### config.mk
export PLATFORM = asap7
export DESIGN_NAME = cpu_exec_unit
export DESIGN_NICKNAME = d
export VERILOG_FILES = /design/src/rtl/cpu_pkg.sv /design/src/rtl/seq_multiplier.sv /design/src/rtl/cpu_exec_unit.sv
export SDC_FILE = /design/constraint.sdc
export NUM_CORES = 1
export LEC_CHECK = 0
export ABC_AREA = 1
export ABC_CLOCK_PERIOD_IN_PS = 880
export BUFFER_PORTS_ARGS = -buffer_cell BUFx2_ASAP7_75t_R
export CAP_MARGIN = 20
export CORE_UTILIZATION = 45
export CORNER = WC
export DETAILED_ROUTE_END_ITERATION = 12
export SYNTH_ARGS = -nofsm -noshare
export SYNTH_HDL_FRONTEND = slang
export SYNTH_SLANG_ARGS = --single-unit
### constraint.sdc
# times in ps, capacitances in fF
create_clock -name clk -period 880 [get_ports clk]
set_clock_uncertainty 5 [all_clocks]
set_input_delay 176 -clock clk [delete_from_list [all_inputs] [get_ports clk]]
set_output_delay 176 -clock clk [all_outputs]
set_load 3 [all_outputs]
### src/rtl/cpu_pkg.sv
// Shared definitions for the instruction execution stage: opcode encodings
// (also used by the LCD controller's opcode string table), instruction field
// positions, FSM state encodings, the default LCD hold-off length and small
// arithmetic helpers.
package cpu_pkg;

  localparam int unsigned HOLDOFF_DEFAULT = 2_000_000;

  localparam logic [2:0] OP_LOAD  = 3'b000;
  localparam logic [2:0] OP_ADD   = 3'b001;
  localparam logic [2:0] OP_ADDI  = 3'b010;
  localparam logic [2:0] OP_SUB   = 3'b011;
  localparam logic [2:0] OP_SUBI  = 3'b100;
  localparam logic [2:0] OP_MUL   = 3'b101;
  localparam logic [2:0] OP_CLEAR = 3'b110;
  localparam logic [2:0] OP_DPL   = 3'b111;

  localparam int OPC_MSB   = 17;
  localparam int OPC_LSB   = 15;
  localparam int RD_MSB    = 14;
  localparam int RD_LSB    = 11;
  localparam int RS_MSB    = 10;
  localparam int RS_LSB    = 7;
  localparam int RT_MSB    = 6;
  localparam int RT_LSB    = 3;
  localparam int IMM7_MSB  = 6;
  localparam int IMM11_MSB = 10;

  typedef enum logic [2:0] {
    ST_IDLE    = 3'd0,
    ST_READ    = 3'd1,
    ST_EXEC    = 3'd2,
    ST_WB      = 3'd3,
    ST_NOTIFY  = 3'd4,
    ST_HOLDOFF = 3'd5
  } state_t;

  // Sign-extend a 16-bit register value to the common 33-bit working width.
  function automatic logic signed [32:0] sext33(input logic [15:0] v);
    return {{17{v[15]}}, v};
  endfunction

  // True when a wide signed result is representable in signed 16 bits.
  function automatic logic fits_s16(input logic signed [32:0] v);
    return (v[32:15] == {18{v[15]}});
  endfunction

endpackage

### src/rtl/seq_multiplier.sv
// Iterative 16x16 signed multiplier. Works on operand magnitudes with one
// shift-add step per cycle for 16 cycles and applies the sign to the final
// product. 'done' is high during the last iteration, so 'product' is valid
// from the following cycle and holds until the next start.
module seq_multiplier
  import cpu_pkg::*;
(
  input  logic        clk,
  input  logic        reset_n,
  input  logic        start,
  input  logic [15:0] a,
  input  logic [15:0] b,
  output logic        done,
  output logic [31:0] product
);

  logic [15:0] mag_a;
  logic [15:0] mag_b;
  logic [31:0] mcand;
  logic [15:0] mplier;
  logic [31:0] acc;
  logic        neg;
  logic [3:0]  count;
  logic        active;

  // Operand magnitudes; 0x8000 maps to unsigned 32768, which still fits.
  always_comb begin
    mag_a = a[15] ? (~a + 16'd1) : a;
    mag_b = b[15] ? (~b + 16'd1) : b;
  end

  // Shift-add iteration: accumulate the shifted multiplicand on each set bit.
  always_ff @(posedge clk or negedge reset_n) begin
    if (!reset_n) begin
      mcand  <= '0;
      mplier <= '0;
      acc    <= '0;
      neg    <= 1'b0;
      count  <= '0;
      active <= 1'b0;
    end else if (start) begin
      mcand  <= {16'd0, mag_a};
      mplier <= mag_b;
      acc    <= '0;
      neg    <= a[15] ^ b[15];
      count  <= '0;
      active <= 1'b1;
    end else if (active) begin
      if (mplier[0]) begin
        acc <= acc + mcand;
      end
      mcand  <= mcand << 1;
      mplier <= mplier >> 1;
      count  <= count + 4'd1;
      if (count == 4'd15) begin
        active <= 1'b0;
      end
    end
  end

  // Completion flag and signed product.
  always_comb begin
    done    = active && (count == 4'd15);
    product = neg ? (~acc + 32'd1) : acc;
  end

endmodule

### src/rtl/cpu_exec_unit.sv
// Instruction execution stage feeding the LCD controller. Samples an 18-bit
// instruction on a rising edge of 'exec', executes it against a 16x16 signed
// register file, presents the result to the LCD and then waits out a
// hold-off interval so the LCD can finish redrawing.
// Optional build macro CPU_SATURATE_EN: arithmetic ops clamp to the signed
// 16-bit range on overflow instead of wrapping.
module cpu_exec_unit
  import cpu_pkg::*;
#(
  parameter int unsigned HOLDOFF_CYCLES = HOLDOFF_DEFAULT
) (
  input  logic               clk,
  input  logic               reset_n,
  input  logic               exec,
  input  logic [17:0]        instr,
  output logic               lcd_start,
  output logic [2:0]         lcd_opcode,
  output logic [3:0]         lcd_reg_idx,
  output logic signed [15:0] lcd_value,
  output logic               busy,
  output logic               overflow
);

  state_t      state;
  state_t      next_state;
  logic        exec_prev;
  logic        exec_edge;
  logic [17:0] instr_q;
  logic [15:0] regs [16];
  logic [15:0] opnd_s;
  logic [15:0] opnd_t;
  logic [15:0] opnd_d;
  logic [31:0] hold_cnt;
  logic        mul_start;
  logic        mul_done;
  logic [31:0] mul_product;

  logic [2:0]  opcode;
  logic [3:0]  rd;
  logic [3:0]  rs;
  logic [3:0]  rt;
  logic [15:0] imm7_ext;
  logic [15:0] imm11_ext;

  logic signed [32:0] wide;
  logic               arith;
  logic [15:0]        wb_value;
  logic               wb_ovf;
  logic [3:0]         wb_idx;
  logic               wb_write;

  assign opcode    = instr_q[OPC_MSB:OPC_LSB];
  assign rd        = instr_q[RD_MSB:RD_LSB];
  assign rs        = instr_q[RS_MSB:RS_LSB];
  assign rt        = instr_q[RT_MSB:RT_LSB];
  assign imm7_ext  = {{9{instr_q[IMM7_MSB]}}, instr_q[IMM7_MSB:0]};
  assign imm11_ext = {{5{instr_q[IMM11_MSB]}}, instr_q[IMM11_MSB:0]};
  assign exec_edge = exec && !exec_prev;

  // State register.
  always_ff @(posedge clk or negedge reset_n) begin
    if (!reset_n) begin
      state <= ST_IDLE;
    end else begin
      state <= next_state;
    end
  end

  // Next-state logic; only a fresh rising edge of exec in IDLE starts work.
  always_comb begin
    next_state = state;
    case (state)
      ST_IDLE:    if (exec_edge) next_state = ST_READ;
      ST_READ:    next_state = ST_EXEC;
      ST_EXEC:    if ((opcode != OP_MUL) || mul_done) next_state = ST_WB;
      ST_WB:      next_state = ST_NOTIFY;
      ST_NOTIFY:  next_state = ST_HOLDOFF;
      ST_HOLDOFF: if (hold_cnt == 32'(HOLDOFF_CYCLES - 1)) next_state = ST_IDLE;
      default:    next_state = ST_IDLE;
    endcase
  end

  // State-decoded outputs and multiplier launch.
  always_comb begin
    busy      = (state != ST_IDLE);
    lcd_start = (state == ST_NOTIFY);
    mul_start = (state == ST_READ) && (opcode == OP_MUL);
  end

  // Previous-cycle exec for edge detection, and instruction capture.
  always_ff @(posedge clk or negedge reset_n) begin
    if (!reset_n) begin
      exec_prev <= 1'b0;
      instr_q   <= '0;
    end else begin
      exec_prev <= exec;
      if ((state == ST_IDLE) && exec_edge) begin
        instr_q <= instr;
      end
    end
  end

  // Operand fetch from the register file.
  always_ff @(posedge clk or negedge reset_n) begin
    if (!reset_n) begin
      opnd_s <= '0;
      opnd_t <= '0;
      opnd_d <= '0;
    end else if (state == ST_READ) begin
      opnd_s <= regs[rs];
      opnd_t <= regs[rt];
      opnd_d <= regs[rd];
    end
  end

  seq_multiplier u_mul (
    .clk     (clk),
    .reset_n (reset_n),
    .start   (mul_start),
    .a       (regs[rs]),
    .b       (regs[rt]),
    .done    (mul_done),
    .product (mul_product)
  );

  // Result, overflow and destination for the write-back cycle.
  always_comb begin
    wide     = '0;
    arith    = 1'b0;
    wb_value = '0;
    wb_ovf   = 1'b0;
    wb_idx   = rd;
    wb_write = 1'b0;
    case (opcode)
      OP_LOAD: begin
        wb_value = imm11_ext;
        wb_write = 1'b1;
      end
      OP_ADD: begin
        wide  = sext33(opnd_s) + sext33(opnd_t);
        arith = 1'b1;
      end
      OP_ADDI: begin
        wide  = sext33(opnd_s) + sext33(imm7_ext);
        arith = 1'b1;
      end
      OP_SUB: begin
        wide  = sext33(opnd_s) - sext33(opnd_t);
        arith = 1'b1;
      end
      OP_SUBI: begin
        wide  = sext33(opnd_s) - sext33(imm7_ext);
        arith = 1'b1;
      end
      OP_MUL: begin
        wide  = {mul_product[31], mul_product};
        arith = 1'b1;
      end
      OP_CLEAR: begin
        wb_idx = 4'd0;
      end
      default: begin
        wb_value = opnd_d;
      end
    endcase
    if (arith) begin
      wb_write = 1'b1;
      wb_ovf   = !fits_s16(wide);
`ifdef CPU_SATURATE_EN
      if (wb_ovf) begin
        wb_value = wide[32] ? 16'h8000 : 16'h7FFF;
      end else begin
        wb_value = wide[15:0];
      end
`else
      wb_value = wide[15:0];
`endif
    end
  end

  // Register file write-back, including the all-register CLEAR.
  always_ff @(posedge clk or negedge reset_n) begin
    if (!reset_n) begin
      for (int i = 0; i < 16; i++) begin
        regs[i] <= '0;
      end
    end else if (state == ST_WB) begin
      if (opcode == OP_CLEAR) begin
        for (int i = 0; i < 16; i++) begin
          regs[i] <= '0;
        end
      end else if (wb_write) begin
        regs[rd] <= wb_value;
      end
    end
  end

  // LCD data outputs, held from one write-back to the next.
  always_ff @(posedge clk or negedge reset_n) begin
    if (!reset_n) begin
      lcd_opcode  <= '0;
      lcd_reg_idx <= '0;
      lcd_value   <= '0;
      overflow    <= 1'b0;
    end else if (state == ST_WB) begin
      lcd_opcode  <= opcode;
      lcd_reg_idx <= wb_idx;
      lcd_value   <= wb_value;
      overflow    <= wb_ovf;
    end
  end

  // Hold-off counter: cleared while notifying, counts through HOLDOFF.
  always_ff @(posedge clk or negedge reset_n) begin
    if (!reset_n) begin
      hold_cnt <= '0;
    end else if (state == ST_NOTIFY) begin
      hold_cnt <= '0;
    end else if (state == ST_HOLDOFF) begin
      hold_cnt <= hold_cnt + 32'd1;
    end
  end

endmodule

# Word-level counts from Yosys, hierarchy flattened
# Cells that the tools add are included.
[classes] n_eq_ne=18 n_lt_le_gt_ge=4 reduce_logical=20 n_bitwise=7 muxes=43 addsub=10
[op_table] cell="$mux 256" n=2
[op_table] cell="$bwmux 256" n=1
[op_table] cell="$mux 32" n=8
[op_table] cell="$bmux 16 s4" n=3
[op_table] cell="$mux 16" n=12
[op_table] cell="$pmux 33 s5" n=1
[op_table] cell="$add 32x1->32 const B" n=2
[op_table] cell="$demux 16 s4" n=1
[op_table] cell="$add 16x1->16 const B" n=2
[op_table] cell="$add 32x32->32" n=1
[op_table] cell="$eq 32x21->1 const B" n=1
[op_table] cell="$not 16->16" n=2
[op_table] cell="$not 32->32" n=1
[op_table] cell="$pmux 16 s2" n=1
[op_table] cell="$pmux 3 s6" n=1
[op_table] cell="$add 16x16->17" n=1
[op_table] cell="$add 16x7->17" n=1
[op_table] cell="$eq 17x17->1" n=1
[op_table] cell="$sub 16x16->17" n=1
[op_table] cell="$sub 16x7->17" n=1
[op_table] cell="$eq 3x3->1 const B" n=5
[op_table] cell="$ge 5x5->1 const B" n=3
[op_table] cell="$not 4->5" n=3
[op_table] cell="$eq 3x2->1 const B" n=4
[op_table] cell="other kinds (20)" n=43
[totals] in_bits=21 output_inout_bits=26 register_bits=468 elab_cells=135

# Longest topological paths before layout
# Gate-level depths: netlist of run 1.
[logic_depth] ltp_word=8 mapped_depth=23 ltp_nobuf=20

# By module
# From an unflattened synthesis of run 1, not the netlist that was laid out.
[hier_totals] cells_unflattened=4407 area_unflattened_um2=549.491
[modules_own_cells] mod="cpu_exec_unit" cells_each=3387 area_per_inst_um2=424.847 n_inst=1 seq_area_each_um2=144.809
[modules_own_cells] mod="seq_multiplier" cells_each=1020 area_per_inst_um2=124.644 n_inst=1 seq_area_each_um2=32.601

# Worst setup path before layout of run 1
# OpenSTA, ideal clock, no wires.
[synth_path] kind="flip-flop to flip-flop" start="register opnd_s[1]" end="register regs[143] (netlist name)" required_ps=832.0 slack_ps=2.5 t_arrival_ps=829.6 path_buffers=2 setup_ps=43.0 path_stages_with_launch=23 synth_period_minus_slack_ps=877.5 cell_sequence="DFFASRHQNx1 -> INVx3 -> AO21x1 -> AO21x1 -> BUFx6f -> AOI21x1 -> INVx2 -> AO21x2 -> AOI21x1 -> NOR2x2 -> OAI21x1 -> NAND2x1 -> AO221x1 -> OAI21x1 -> FAx1 -> AOI22x1 -> INVx1 -> AOI21x1 -> NAND3x1 -> INVx1 -> AND2x4 -> BUFx3 -> OAI22x1"
[synth_between] elab_chain_cells=6 word_cells_on_any_way=9 cone_classes="4 x add/sub; 5 x mux"
[synth_lines] element="start: declaration" line="cpu_exec_unit.sv:30" source="logic [15:0] opnd_s;"
[synth_lines] element="start signal: assignment" line="cpu_exec_unit.sv:110" source="opnd_s <= regs[rs];"
[synth_lines] element="$sub 16x7->17, or another cell as far along" line="cpu_exec_unit.sv:152" source="wide = sext33(opnd_s) - sext33(imm7_ext);"
[synth_lines] element="$pmux 33 s5 (*)" line="cpu_exec_unit.sv:134" source="case (opcode)"
[synth_lines] element="$mux 16 (*)" line="cpu_exec_unit.sv:166" source="if (arith) begin"
[synth_lines] element="$bwmux 256 (*)" line="cpu_exec_unit.sv:193" source="regs[rd] <= wb_value;"
[synth_lines] element="$mux 256 (*)" line="cpu_exec_unit.sv:192" source="end else if (wb_write) begin"
[synth_lines] element="$mux 256 (*)" line="cpu_exec_unit.sv:188" source="if (opcode == OP_CLEAR) begin"
[synth_lines] element="end signal: indexed assignment" line="cpu_exec_unit.sv:193"
[synth_lines] element="end: declaration" line="cpu_exec_unit.sv:29" source="logic [15:0] regs [16];"
# Mark *: on every way between the ends. The rest lies on a longest branch, timed or not. The select of a mux whose other input is x is not followed.
# A chain may end at the register's enable or synchronous reset.

# Worst setup path in the final report of run 1
[layout_path] start="register opnd_t[4]" end="register regs[159] (netlist name)"
[layout_between] elab_chain_cells=6 word_cells_on_any_way=7 cone_classes="2 x add/sub; 5 x mux"
[layout_lines] element="start: declaration" line="cpu_exec_unit.sv:31" source="logic [15:0] opnd_t;"
[layout_lines] element="start signal: assignment" line="cpu_exec_unit.sv:111" source="opnd_t <= regs[rt];"
[layout_lines] element="$sub 16x16->17 / $add 16x16->17 (equally long branches)" line="cpu_exec_unit.sv:148, cpu_exec_unit.sv:140"
[layout_lines] element="$pmux 33 s5 (*)" line="cpu_exec_unit.sv:134"
[layout_lines] element="$mux 16 (*)" line="cpu_exec_unit.sv:166"
[layout_lines] element="$bwmux 256 (*)" line="cpu_exec_unit.sv:193"
[layout_lines] element="$mux 256 (*)" line="cpu_exec_unit.sv:192"
[layout_lines] element="$mux 256 (*)" line="cpu_exec_unit.sv:188"
# Marks and branches as above.

==> impl_metrics.py, run 1 <==
metrics = {
    "sta": {
        "tns_ps": 0,
        "drv_slew": 0,
        "min_period_ps": 858,
        "max-slew-margin-rel_pct": 11.1,
        "holdWs_ps": 18.3,
        "tightest_slew_ps": 285,
        "fmax_ghz": 1.17,
        "finalSetupViolations": 0,
        "post-route-period-util_pct": 97.5,
        "hold_violations": 0,
    },
    "logic_synthesis": {
        "synth.avg_cell_area_sq_um": 0.125,
        "synth_most_common_cell": "INVx1",
        "yosysSeqAreaShare_pct": 33.8,
        "synth_top_cell_area_share_pct": 33.8,
        "synth-xor-area-share_pct": 3.55,
        "synth.cell_area_sq_um": 525,
        "synth_common_cells": "633 x INVx1, 547 x AO21x1, 468 x DFFASRHQNx1, 307 x NAND2x1, 301 x OA21x2",
        "async_flop_share_pct": 100,
        "synth_compound_area_share_pct": 35.0,
        "synth.ff_latch_count": 468,
        "synth-simple-area-share_pct": 17.3,
        "yosysTopAreaCell": "DFFASRHQNx1",
        "synthAdderAreaFrac_pct": 0.536,
        "ys_warn_count": 1,
        "synth_comb_area_leader": "compound AO/OA/AOI/OAI gates",
        "synthCells": 4213,
        "synth_area_leaders": "DFFASRHQNx1 34%, AO21x1 9.1%, AO22x1 6.0%",
        "synthFlopType": "DFFASRHQNx1",
        "ys_types": 44,
    },
    "floorplan": {
        "die-height_microns": 36.2,
        "dieArea_sq_um": 1310,
        "core_sq_um": 1160,
        "ioPinCount": 47,
        "num_rows": 126,
        "initial_core_util_pct": 45.2,
        "die_w_microns": 36.2,
    },
    "clock_tree": {
        "ctsHoldBuffers": 0,
        "cts.clk_slew.worst_paths_ps": 30,
        "cts_buffer_depth": 3,
        "h-tree-depth": 1,
        "cts.sinks": 468,
        "clock_latency_ps": 161,
        "cts-root-buf": "BUFx8",
        "cts_tree": "done",
        "numCtsBuffers": 30,
    },
    "hold_path": {
        "hold_class": "input port to register",
    },
    "critical_path": {
        "crit_type": "register to register",
        "critical_path.endpoint_type": "register",
        "path_max_fanout": 5,
        "start_kind": "register",
        "crit_required_ps": 980,
        "crit_arrival_ps": 958,
    },
    "placed_design": {
        "port_buffers": 46,
        "dpl.hpwl_microns": 10800,
        "gp_congestion": 0.613,
    },
    "finish": {
        "drive_gt1_share_pct": 19.0,
        "area.growth.synth_to_final_pct": 6.75,
        "fillers": 6297,
        "regArea_sq_um": 177,
        "utilization_pct": 48.3,
        "nets": 4627,
        "diodes": 0,
        "multi_input_area_sq_um": 296,
    },
    "routing": {
        "wl_microns": 15300,
        "routedWlPerCell_microns": 3.09,
        "drt_pass1_iterations": 6,
        "vias_per_cell": 8.38,
        "drt-initial-drc-count": 1035,
        "vias": 41400,
        "drc": 0,
        "antenna_left": 0,
    },
    "global_route": {
        "grt_max_degree": 71,
        "grt_pass1_vias": 34700,
        "gr-total-overflow": 0,
        "track_usage_pct": 13.6,
        "grt_pass1_wl_microns": 21900,
    },
    "power_and_ir_drop": {
        "vdd_drop_max_mv": 3.12,
        "powerDensity_nw_per_um2": 6980,
        "p_leak_nw": 5700,
    },
    "run_status": {
        "status": "completed",
    },
    "flow_run": {
        "max-cap-violations": 0,
    },
}
==> area by class of cell <==
class                      count  share of cell area, %
timing repair buffer         188                   2.76
tie                          468                   3.65
clock buffer                  46                   2.08
sequential                   468                   31.6
tap                          316                   1.64
inverter                     644                   5.10
multi-input combinational   2798                   52.8
clock inverter                 9                  0.302
==> metal layers <==
metal,GRT usage [%],routed length [microns],vias to the layer above
M7,0,0,-
M6,0,0,0
M5,1.31,245,4
M4,3.96,1960,242
M3,27.6,7420,3034
M2,33.3,5650,23500
M1,-,-,14500
==> sequential cells by signal, summed over array words and instances (netlist names), 3 cells and up <==
register      cells
lcd_reg_idx       4
opnd_s           16
opnd_t           16
u_mul.mplier     16
lcd_value        16
instr_q          18
state             3
lcd_opcode        3
hold_cnt         32
regs            256
opnd_d           16
u_mul.acc        32
u_mul.mcand      32
u_mul.count       4
==> cells in the final DEF, fill, tap and decap left out, types with 27 or more instances in the layout <==
cell type,count
XOR2x2,85
AO22x1,240
AOI21x1,155
OR3x1,75
AO32x1,35
OAI22x1,67
DFFASRHQNx1,468
OA21x2,301
INVx1,627
OAI21x1,227
NAND2x1,307
BUFx2,150
AND2x2,148
NAND3x1,28
BUFx16f,27
AO21x1,547
AO221x1,48
XNOR2x2,30
AND3x1,92
TIEHIx1,468
NOR2x1,261
==> power breakdown <==
| part | internal, mW | leakage [nW] | switching [mW] |
|---|---|---|---|
| registers | 0.626 | 926 | 0.153 |
| clock network | 0.225 | 269 | 0.196 |
| logic | 1.08 | 4510 | 1.62 |
| total | 1.94 | 5700 | 1.97 |
==> worst paths after layout <==
kind | from | end | cells past startpoint | slack, ps
worst max-delay path | opnd_t[4]$_DFFE_PN0P_ | regs[159]$_DFFE_PN0P_ | 20 | 22
worst max register to register | opnd_t[4]$_DFFE_PN0P_ | regs[159]$_DFFE_PN0P_ | 20 | 22
worst min-delay path | exec | exec_prev$_DFF_PN0_ | 1 | 18
min in group asynchronous | reset_n | lcd_value[7]$_DFFE_PN0P_ | 1 | 22
max in group asynchronous | reset_n | regs[60]$_DFFE_PN0P_ | 2 | 589
worst min register to register | hold_cnt[22]$_DFFE_PN0P_ | hold_cnt[22]$_DFFE_PN0P_ | 1 | 78
==> repair_timing <==
action,4_1_cts,5_1_grt
setup buffers,0,6
endpoints found under the setup margin,0,17
gates resized for setup,0,3
==> worst max-delay path, stage by stage (launching register included) <==
cell and delay, ps:
DFFASRHQNx1 112, NOR2x1 44, NOR2x2 26, AO21x1 38, AOI21x1 26, INVx2 16, AO21x2 46, AOI21x1 33
NOR2x2 26, OAI21x1 31, NAND2x1 26, AO221x1 53, OAI21x1 20, FAx1 72, AOI22x1 23, INVx1 27
AOI21x1 20, NAND3x1 40, INVx3 34, AND2x6 53, OAI22x1 24
==> cells by family after synthesis <==
kind of cell,Yosys count
adder cells (fa/ha/maj),17
AO/OA/AOI/OAI,1678
other,1
flip-flops,468
AND/OR/NAND/NOR,985
buffers and inverters,948
XOR/XNOR,116
==> through the flow <==
step	cells	total power [mW]	cell area, sq um	setup WS, ps
6_report	4937	3.91	561	22.1
5_1_grt	4937	4.04	561	-0.889
4_1_cts	4929	3.86	560	4.48
3_5_place_dp	4874	3.44	547	19.5
3_3_place_gp	4874	3.43	547	21.7
2_1_floorplan	4680	3.01	546	2.48
Power figures use the tool's default switching activity.
==> inputs of run 2 (changes only) <==
--- a/config.mk
+++ b/config.mk
@@ -5,7 +5,6 @@
 export SDC_FILE = /design/constraint.sdc
 export NUM_CORES = 1
 export LEC_CHECK = 0
-export ABC_AREA = 1
 export ABC_CLOCK_PERIOD_IN_PS = 880
 export BUFFER_PORTS_ARGS = -buffer_cell BUFx2_ASAP7_75t_R
 export CAP_MARGIN = 20
==> run 2 against run 1 <==
Effect of this change:
- the flow now finishes with violations (negative setup slack)
- final area grew 2.3%
- die area grew 2.5%
- sequential cell count is the same
- critical path type unchanged
==> impl_metrics.py, run 2 <==
metrics = {
    "logic_synthesis": {
        "synth_most_common_cell": "NAND2x1",
        "async_flop_share_pct": 100,
        "synth_common_cells": "491 x NAND2x1, 468 x DFFASRHQNx1, 405 x OA211x2, 400 x BUFx2, 376 x AO21x1",
        "yosysTopAreaCell": "DFFASRHQNx1",
        "synth.cell_area_sq_um": 539,
        "ys_types": 39,
        "synthCells": 4231,
        "ys_warn_count": 1,
        "synth_area_leaders": "DFFASRHQNx1 33%, OA211x2 8.8%, NAND2x1 8.0%",
        "yosysSeqAreaShare_pct": 32.9,
        "synth_top_cell_area_share_pct": 32.9,
        "synth.avg_cell_area_sq_um": 0.127,
        "synth.ff_latch_count": 468,
        "synthFlopType": "DFFASRHQNx1",
    },
    "critical_path": {
        "path_max_fanout": 17,
        "crit_arrival_ps": 1036,
        "crit_type": "register to register",
        "slowest_delay_ps": 113,
        "start_kind": "register",
        "crit_required_ps": 980,
        "cp_cell_sequence": "OA22x2, OA211x2, OR5x1, AND3x2, OA211x2, AO21x1, OA31x2, MAJx2, MAJx2, MAJx2, FAx1, AO222x2, AOI211x1, OA211x2, BUFx12f, OAI21x1",
        "critical_path.endpoint_type": "register",
        "slowest_stage": "DFFASRHQNx1",
    },
    "placed_design": {
        "port_buffers": 46,
        "preCtsSetupSlack_ps": -38.1,
        "gp_congestion": 0.603,
        "placed_cell_area_sq_um": 560,
        "dpl.hpwl_microns": 10400,
    },
    "finish": {
        "area.growth.synth_to_final_pct": 6.35,
        "regArea_sq_um": 177,
        "layout_commonest_cell": "NAND2x1",
        "diodes": 0,
        "drive_gt1_share_pct": 30.8,
        "utilization_pct": 48.4,
        "design_area_sq_um": 573,
        "fillers": 6403,
        "layout_common_cells": "491 x NAND2x1, 468 x DFFASRHQNx1, 468 x TIEHIx1",
        "largest_register_ffs": 256,
        "top_register": "regs",
        "nets": 4593,
        "multi_input_area_sq_um": 317,
    },
    "global_route": {
        "m2_usage_pct": 32.1,
        "grt_max_degree": 82,
        "grtUsagem3_pct": 26.2,
        "grt_pass1_wl_microns": 21400,
        "busiest_layer": "M2",
        "gr-total-overflow": 0,
        "track_usage_pct": 12.7,
        "grt_pass1_vias": 34900,
        "grtUsagem4_pct": 2.32,
    },
    "power_and_ir_drop": {
        "vdd_drop_max_mv": 1.38,
        "total_power_uw": 718,
        "powerDensity_nw_per_um2": 1250,
        "p_leak_nw": 8070,
    },
    "routing": {
        "antenna_left": 0,
        "wl_microns": 14800,
        "drt-m2-wl_microns": 5730,
        "drt_pass1_iterations": 5,
        "wl_m3_microns": 7350,
        "drt-initial-drc-count": 1196,
        "m4WireLength_microns": 1590,
        "routedWlPerCell_microns": 3.02,
        "vias_per_cell": 8.59,
        "vias": 42100,
        "drc": 0,
    },
    "hold_path": {
        "hold_class": "input port to register",
    },
    "run_status": {
        "violations": "negative setup slack",
        "status": "finished, violations left",
    },
    "clock_tree": {
        "clock_latency_ps": 159,
        "h-tree-depth": 1,
        "cts_buffer_depth": 3,
        "ctsHoldBuffers": 0,
        "post-cts-setup-buffer-count": 0,
        "cts-root-buf": "BUFx8",
        "cts.clk_slew.worst_paths_ps": 23,
        "cts_tree": "done",
        "numCtsBuffers": 31,
        "cts.sinks": 468,
    },
    "sta": {
        "post-route-period-util_pct": 106,
        "fmax_ghz": 1.07,
        "hold_violations": 0,
        "rsz0062_at_grt": "yes",
        "fin_ws_ps": -55.7,
        "holdWs_ps": 23.9,
        "finalSetupViolations": 18,
        "tightest_slew_ps": 296,
        "drv_slew": 0,
        "max-slew-margin-rel_pct": 7.49,
        "min_period_ps": 936,
    },
    "flow_run": {
        "max-cap-violations": 0,
    },
    "floorplan": {
        "dieArea_sq_um": 1340,
        "initial_core_util_pct": 45.5,
        "ioPinCount": 47,
        "num_rows": 127,
        "die_w_microns": 36.6,
        "die-height_microns": 36.6,
        "core_sq_um": 1190,
    },
}
## run 2: changes by cell type after synthesis, sizes merged, moves of 79 or more
cell,change
BUF,+96
NOR2,-129
AOI21,-125
INV,-292
OR3,+208
AO22,-221
AO21,-172
XNOR2,+79
OA211,+382
NAND2,+184
## run 2: cell type report
class / count / share of cell area (%)
inverters: 352 / 2.71
repair buffers: 233 / 3.56
clock inverters: 12 / 0.331
tie cells: 468 / 3.57
well taps: 318 / 1.62
clock buffers: 42 / 1.96
flip-flops and latches: 468 / 30.9
multi-input cells: 3010 / 55.3
## run 2: worst max-delay path: cells and delay by family (launching register included)
kind            cells  cell delay, ps
compound gates      9             425
fa+ha+maj           4             190
flops               1             113
simple gates        2             106
buf+inv             1              37
## run 2: path summary, 6_finish.rpt
| kind | end | cells past startpoint | from | slack, ps |
|---|---|---|---|---|
| max | regs[191]$_DFFE_PN0P_ | 16 | opnd_s[4]$_DFFE_PN0P_ | -56 |
| min | exec_prev$_DFF_PN0_ | 1 | exec | 24 |
| max reg2reg | regs[191]$_DFFE_PN0P_ | 16 | opnd_s[4]$_DFFE_PN0P_ | -56 |
| min reg2reg | regs[15]$_DFFE_PN0P_ | 1 | regs[15]$_DFFE_PN0P_ | 82 |
| max in group asynchronous | u_mul.mcand[6]$_DFFE_PN0P_ | 2 | reset_n | 596 |
| min in group asynchronous | lcd_value[13]$_DFFE_PN0P_ | 1 | reset_n | 31 |
## run 2: logic make-up (layout without fill, tap and decap cells)
kind of cell	after synthesis	in the layout	share of synthesized area (%)
AO/OA/AOI/OAI	1491	1491	30.5
XOR/XNOR	190	190	5.65
other	1	468	0.00811
buffers and inverters	752	639	8.27
AND/OR/NAND/NOR	1259	1259	20.9
adder cells (fa/ha/maj)	70	70	1.81
flip-flops	468	468	32.9
## run 2: metrics by stage
| stage | TNS (ps) | instances |
|---|---|---|
| 4_1_cts | -571 | 4903 |
| 2_1_floorplan | -1113 | 4698 |
| 3_5_place_dp | -623 | 4849 |
| 5_1_grt | -1033 | 4903 |
| 6_report | -795 | 4903 |
| 3_3_place_gp | -578 | 4849 |
## run 2: what timing repair did
| item | 4_1_cts | 5_1_grt |
|---|---|---|
| pin swaps | 1 | 3 |
| endpoints found under the setup margin | 18 | 38 |
| gates resized for setup | 2 | 1 |
## run 2: report_power, final
group	internal [mW]	leakage, nW	switching [mW]
combinational	0.00183	6940	0.0219
sequential	0.273	867	0.0000436
clock	0.219	264	0.195
total	0.493	8070	0.217
## run 2: layer usage
layer  vias to the layer above  part of all wire, %
M1                       14900                    -
M2                       24400                   39
M3                        2695                   50
M4                         129                   11
M5                           4                 0.97
M6                           0                    0
M7                           -                    0
==> inputs of run 3 (changes only) <==
--- a/config.mk
+++ b/config.mk
@@ -8,6 +8,7 @@
 export ABC_CLOCK_PERIOD_IN_PS = 880
 export BUFFER_PORTS_ARGS = -buffer_cell BUFx2_ASAP7_75t_R
 export CAP_MARGIN = 20
+export CORE_ASPECT_RATIO = 1.1
 export CORE_UTILIZATION = 45
 export CORNER = WC
 export DETAILED_ROUTE_END_ITERATION = 12
==> run 3 against run 2 <==
Effect of this change:
- the run still ends with negative setup slack unresolved
- power up 0.75%
- setup slack improved by 3.9 ps
- final area rose by 0.37%
- first-iteration DRC count fell by 11%
- utilization shrank 0.095 points
- die area hardly changed
- clock-buffer cell count grew 1
- global-route usage up 0.35 points
- cell count increased by 0.78%
- worst hold slack worse by 4.4 ps
- register-to-register slack improved by 4 ps
- combinational power about the same
==> impl_metrics.py, run 3 (synthesized netlist as in run 2, its figures left out) <==
metrics = {
    "run_status": {
        "status": "finished, violations left",
        "violations": "negative setup slack",
    },
    "critical_path": {
        "crit_required_ps": 980,
        "cp_cell_sequence": "OA22x2, OA211x2, OR5x1, AND3x2, OA211x2, AO21x1, OA31x2, MAJx2, MAJx2, MAJx2, FAx1, AO222x2, AOI211x1, OA211x2, BUFx12f, OAI21x1",
        "slowest_stage": "DFFASRHQNx1",
        "crit_family": "compound AO/OA/AOI/OAI gates",
        "crit_type": "register to register",
        "path_max_fanout": 17,
        "start_kind": "register",
        "worst-path-stages": 16,
        "ff2ff_path_depth": 16,
        "ff2ff_setup_slack_ps": -52,
        "r2r_end": "regs[191]$_DFFE_PN0P_",
        "worstReg2RegStart": "opnd_s[4]$_DFFE_PN0P_",
        "slowest_delay_ps": 108,
        "critical_path.endpoint_type": "register",
        "crit_arrival_ps": 1032,
        "critical_path_buf_inv_count": 1,
    },
    "power_and_ir_drop": {
        "comb_power_share_pct": 4.2,
        "clkPwrFrac_pct": 57.9,
        "vdd_drop_max_mv": 1.40,
        "powerDensity_nw_per_um2": 1260,
        "switchingPower_uw": 218,
        "p_int_uw": 497,
        "p_sw_share_pct": 30.2,
        "p_leak_nw": 8110,
        "sequentialPowerShare_pct": 37.8,
    },
    "finish": {
        "top_register": "regs",
        "fillers": 6427,
        "diodes": 0,
        "layout_common_cells": "491 x NAND2x1, 468 x DFFASRHQNx1, 468 x TIEHIx1",
        "largest_register_ffs": 256,
        "final_cell_count_no_fill": 4941,
        "layout_commonest_cell": "NAND2x1",
        "nets": 4610,
        "drive_gt1_share_pct": 31.1,
        "area.growth.synth_to_final_pct": 6.74,
    },
    "hold_path": {
        "hold_class": "input port to register",
        "min_to": "exec_prev$_DFF_PN0_",
        "min_path_cells": 1,
        "hold_start": "exec",
    },
    "sta": {
        "post-route-period-util_pct": 106,
        "rsz0062_at_grt": "yes",
        "finalSetupViolations": 22,
        "tightest_slew_ps": 276,
        "hold_violations": 0,
        "drv_slew": 0,
        "max-slew-margin-rel_pct": 13.8,
        "fin_ws_ps": -51.8,
        "min_period_ps": 932,
        "fmax_ghz": 1.07,
    },
    "routing": {
        "antenna_left": 0,
        "routedWlPerCell_microns": 3.07,
        "wl_microns": 15100,
        "drt-initial-drc-count": 1066,
        "drt_pass1_iterations": 4,
        "vias_per_cell": 8.58,
        "drc": 0,
        "vias": 42400,
    },
    "floorplan": {
        "initial_core_util_pct": 45.2,
        "core_sq_um": 1190,
        "die_w_microns": 35.0,
        "die-height_microns": 38.3,
        "num_rows": 134,
        "ioPinCount": 47,
        "dieArea_sq_um": 1340,
    },
    "global_route": {
        "grt_pass1_vias": 35300,
        "gr-total-overflow": 0,
        "grt_max_degree": 99,
        "track_usage_pct": 13.0,
        "grt_pass1_wl_microns": 21800,
    },
    "clock_tree": {
        "cts-root-buf": "BUFx8",
        "h-tree-depth": 1,
        "cts_tree": "done",
        "cts.sinks": 468,
        "cts_buffer_depth": 3,
        "numCtsBuffers": 30,
        "cts.clk_slew.worst_paths_ps": 25,
        "clock_latency_ps": 164,
    },
    "flow_run": {
        "max-cap-violations": 0,
    },
    "placed_design": {
        "port_buffers": 46,
        "dp.cells": 4879,
        "dpl.hpwl_microns": 10400,
        "gp_congestion": 0.617,
        "preCtsSetupSlack_ps": -32.2,
    },
}
-- run 3: cell count changes in the layout (fill, tap and decap cells not counted), sizes merged --
cell / previous run / this run
BUF: 275 / 294
INV: 361 / 362
-- run 3: metrics by stage --
stage          cell area (sq um)  total power [mW]  utilization, %  TNS [ps]  hold slack, ps
6_report                     575             0.724            48.3      -655            19.5
5_1_grt                      575             0.745            48.3     -1085            5.64
4_1_cts                      575             0.727            48.2      -376            12.1
3_5_place_dp                 561             0.311            47.1      -494            79.4
3_3_place_gp                 561             0.311            47.1      -388            79.3
2_1_floorplan                560             0.299               -     -1113            74.8
-- run 3: worst register-to-register path: stages (launching register included) --
cell         delay (ps)
DFFASRHQNx1         108
OA22x2               51
OA211x2              57
OR5x1                70
AND3x2               36
OA211x2              50
AO21x1               38
OA31x2               42
MAJx2                45
MAJx2                44
MAJx2                47
FAx1                 52
AO222x2              48
AOI211x1             26
OA211x2              87
BUFx12f              36
OAI21x1              33
-- run 3: final cells by class --
cell class                      instances  area [sq um]  share of cell area [%]
Tie cell                              468          20.5                    3.56
Inverter                              352          15.6                    2.71
Clock inverter                         13          1.98                   0.345
Timing Repair Buffer                  251          21.7                    3.77
Multi-Input combinational cell       3010           317                    55.1
Tap cell                              336          9.80                    1.70
Clock buffer                           43          11.4                    1.98
Sequential cell                       468           177                    30.8
-- run 3: layer usage --
layer	global-route usage [%]	vias to the layer above	wire length (microns)
M1	-	14900	-
M2	31.0	24500	5540
M3	28.1	2744	7780
M4	2.57	194	1570
M5	1.62	0	260
M6	0	0	0
M7	0	-	0
-- run 3: worst max path at each step --
stage                               start                     to  slack (ps)
floorplan           opnd_s[1]$_DFFE_PN0P_  regs[127]$_DFFE_PN0P_         -66
global placement    opnd_s[4]$_DFFE_PN0P_   regs[15]$_DFFE_PN0P_         -26
detailed placement  opnd_s[4]$_DFFE_PN0P_   regs[15]$_DFFE_PN0P_         -32
CTS                 opnd_s[4]$_DFFE_PN0P_  regs[191]$_DFFE_PN0P_         -34
global route        opnd_s[4]$_DFFE_PN0P_  regs[159]$_DFFE_PN0P_         -67
finish              opnd_s[4]$_DFFE_PN0P_  regs[191]$_DFFE_PN0P_         -52
-- run 3: power by group through the flow --
stage | Combinational, mW | Sequential (mW) | Clock, mW
finish | 0.0306 | 0.274 | 0.419
global route | 0.0328 | 0.274 | 0.439
CTS | 0.0302 | 0.274 | 0.422
detailed placement | 0.0302 | 0.281 | 0
global placement | 0.0302 | 0.281 | 0
floorplan | 0.0180 | 0.281 | 0
-- run 3: what timing repair did --
item,CTS,global route
setup endpoints to repair,35,49
pin swaps,1,5
cloned,0,2
hold buffers,0,0
gates resized for setup,1,8
setup buffers,2,2
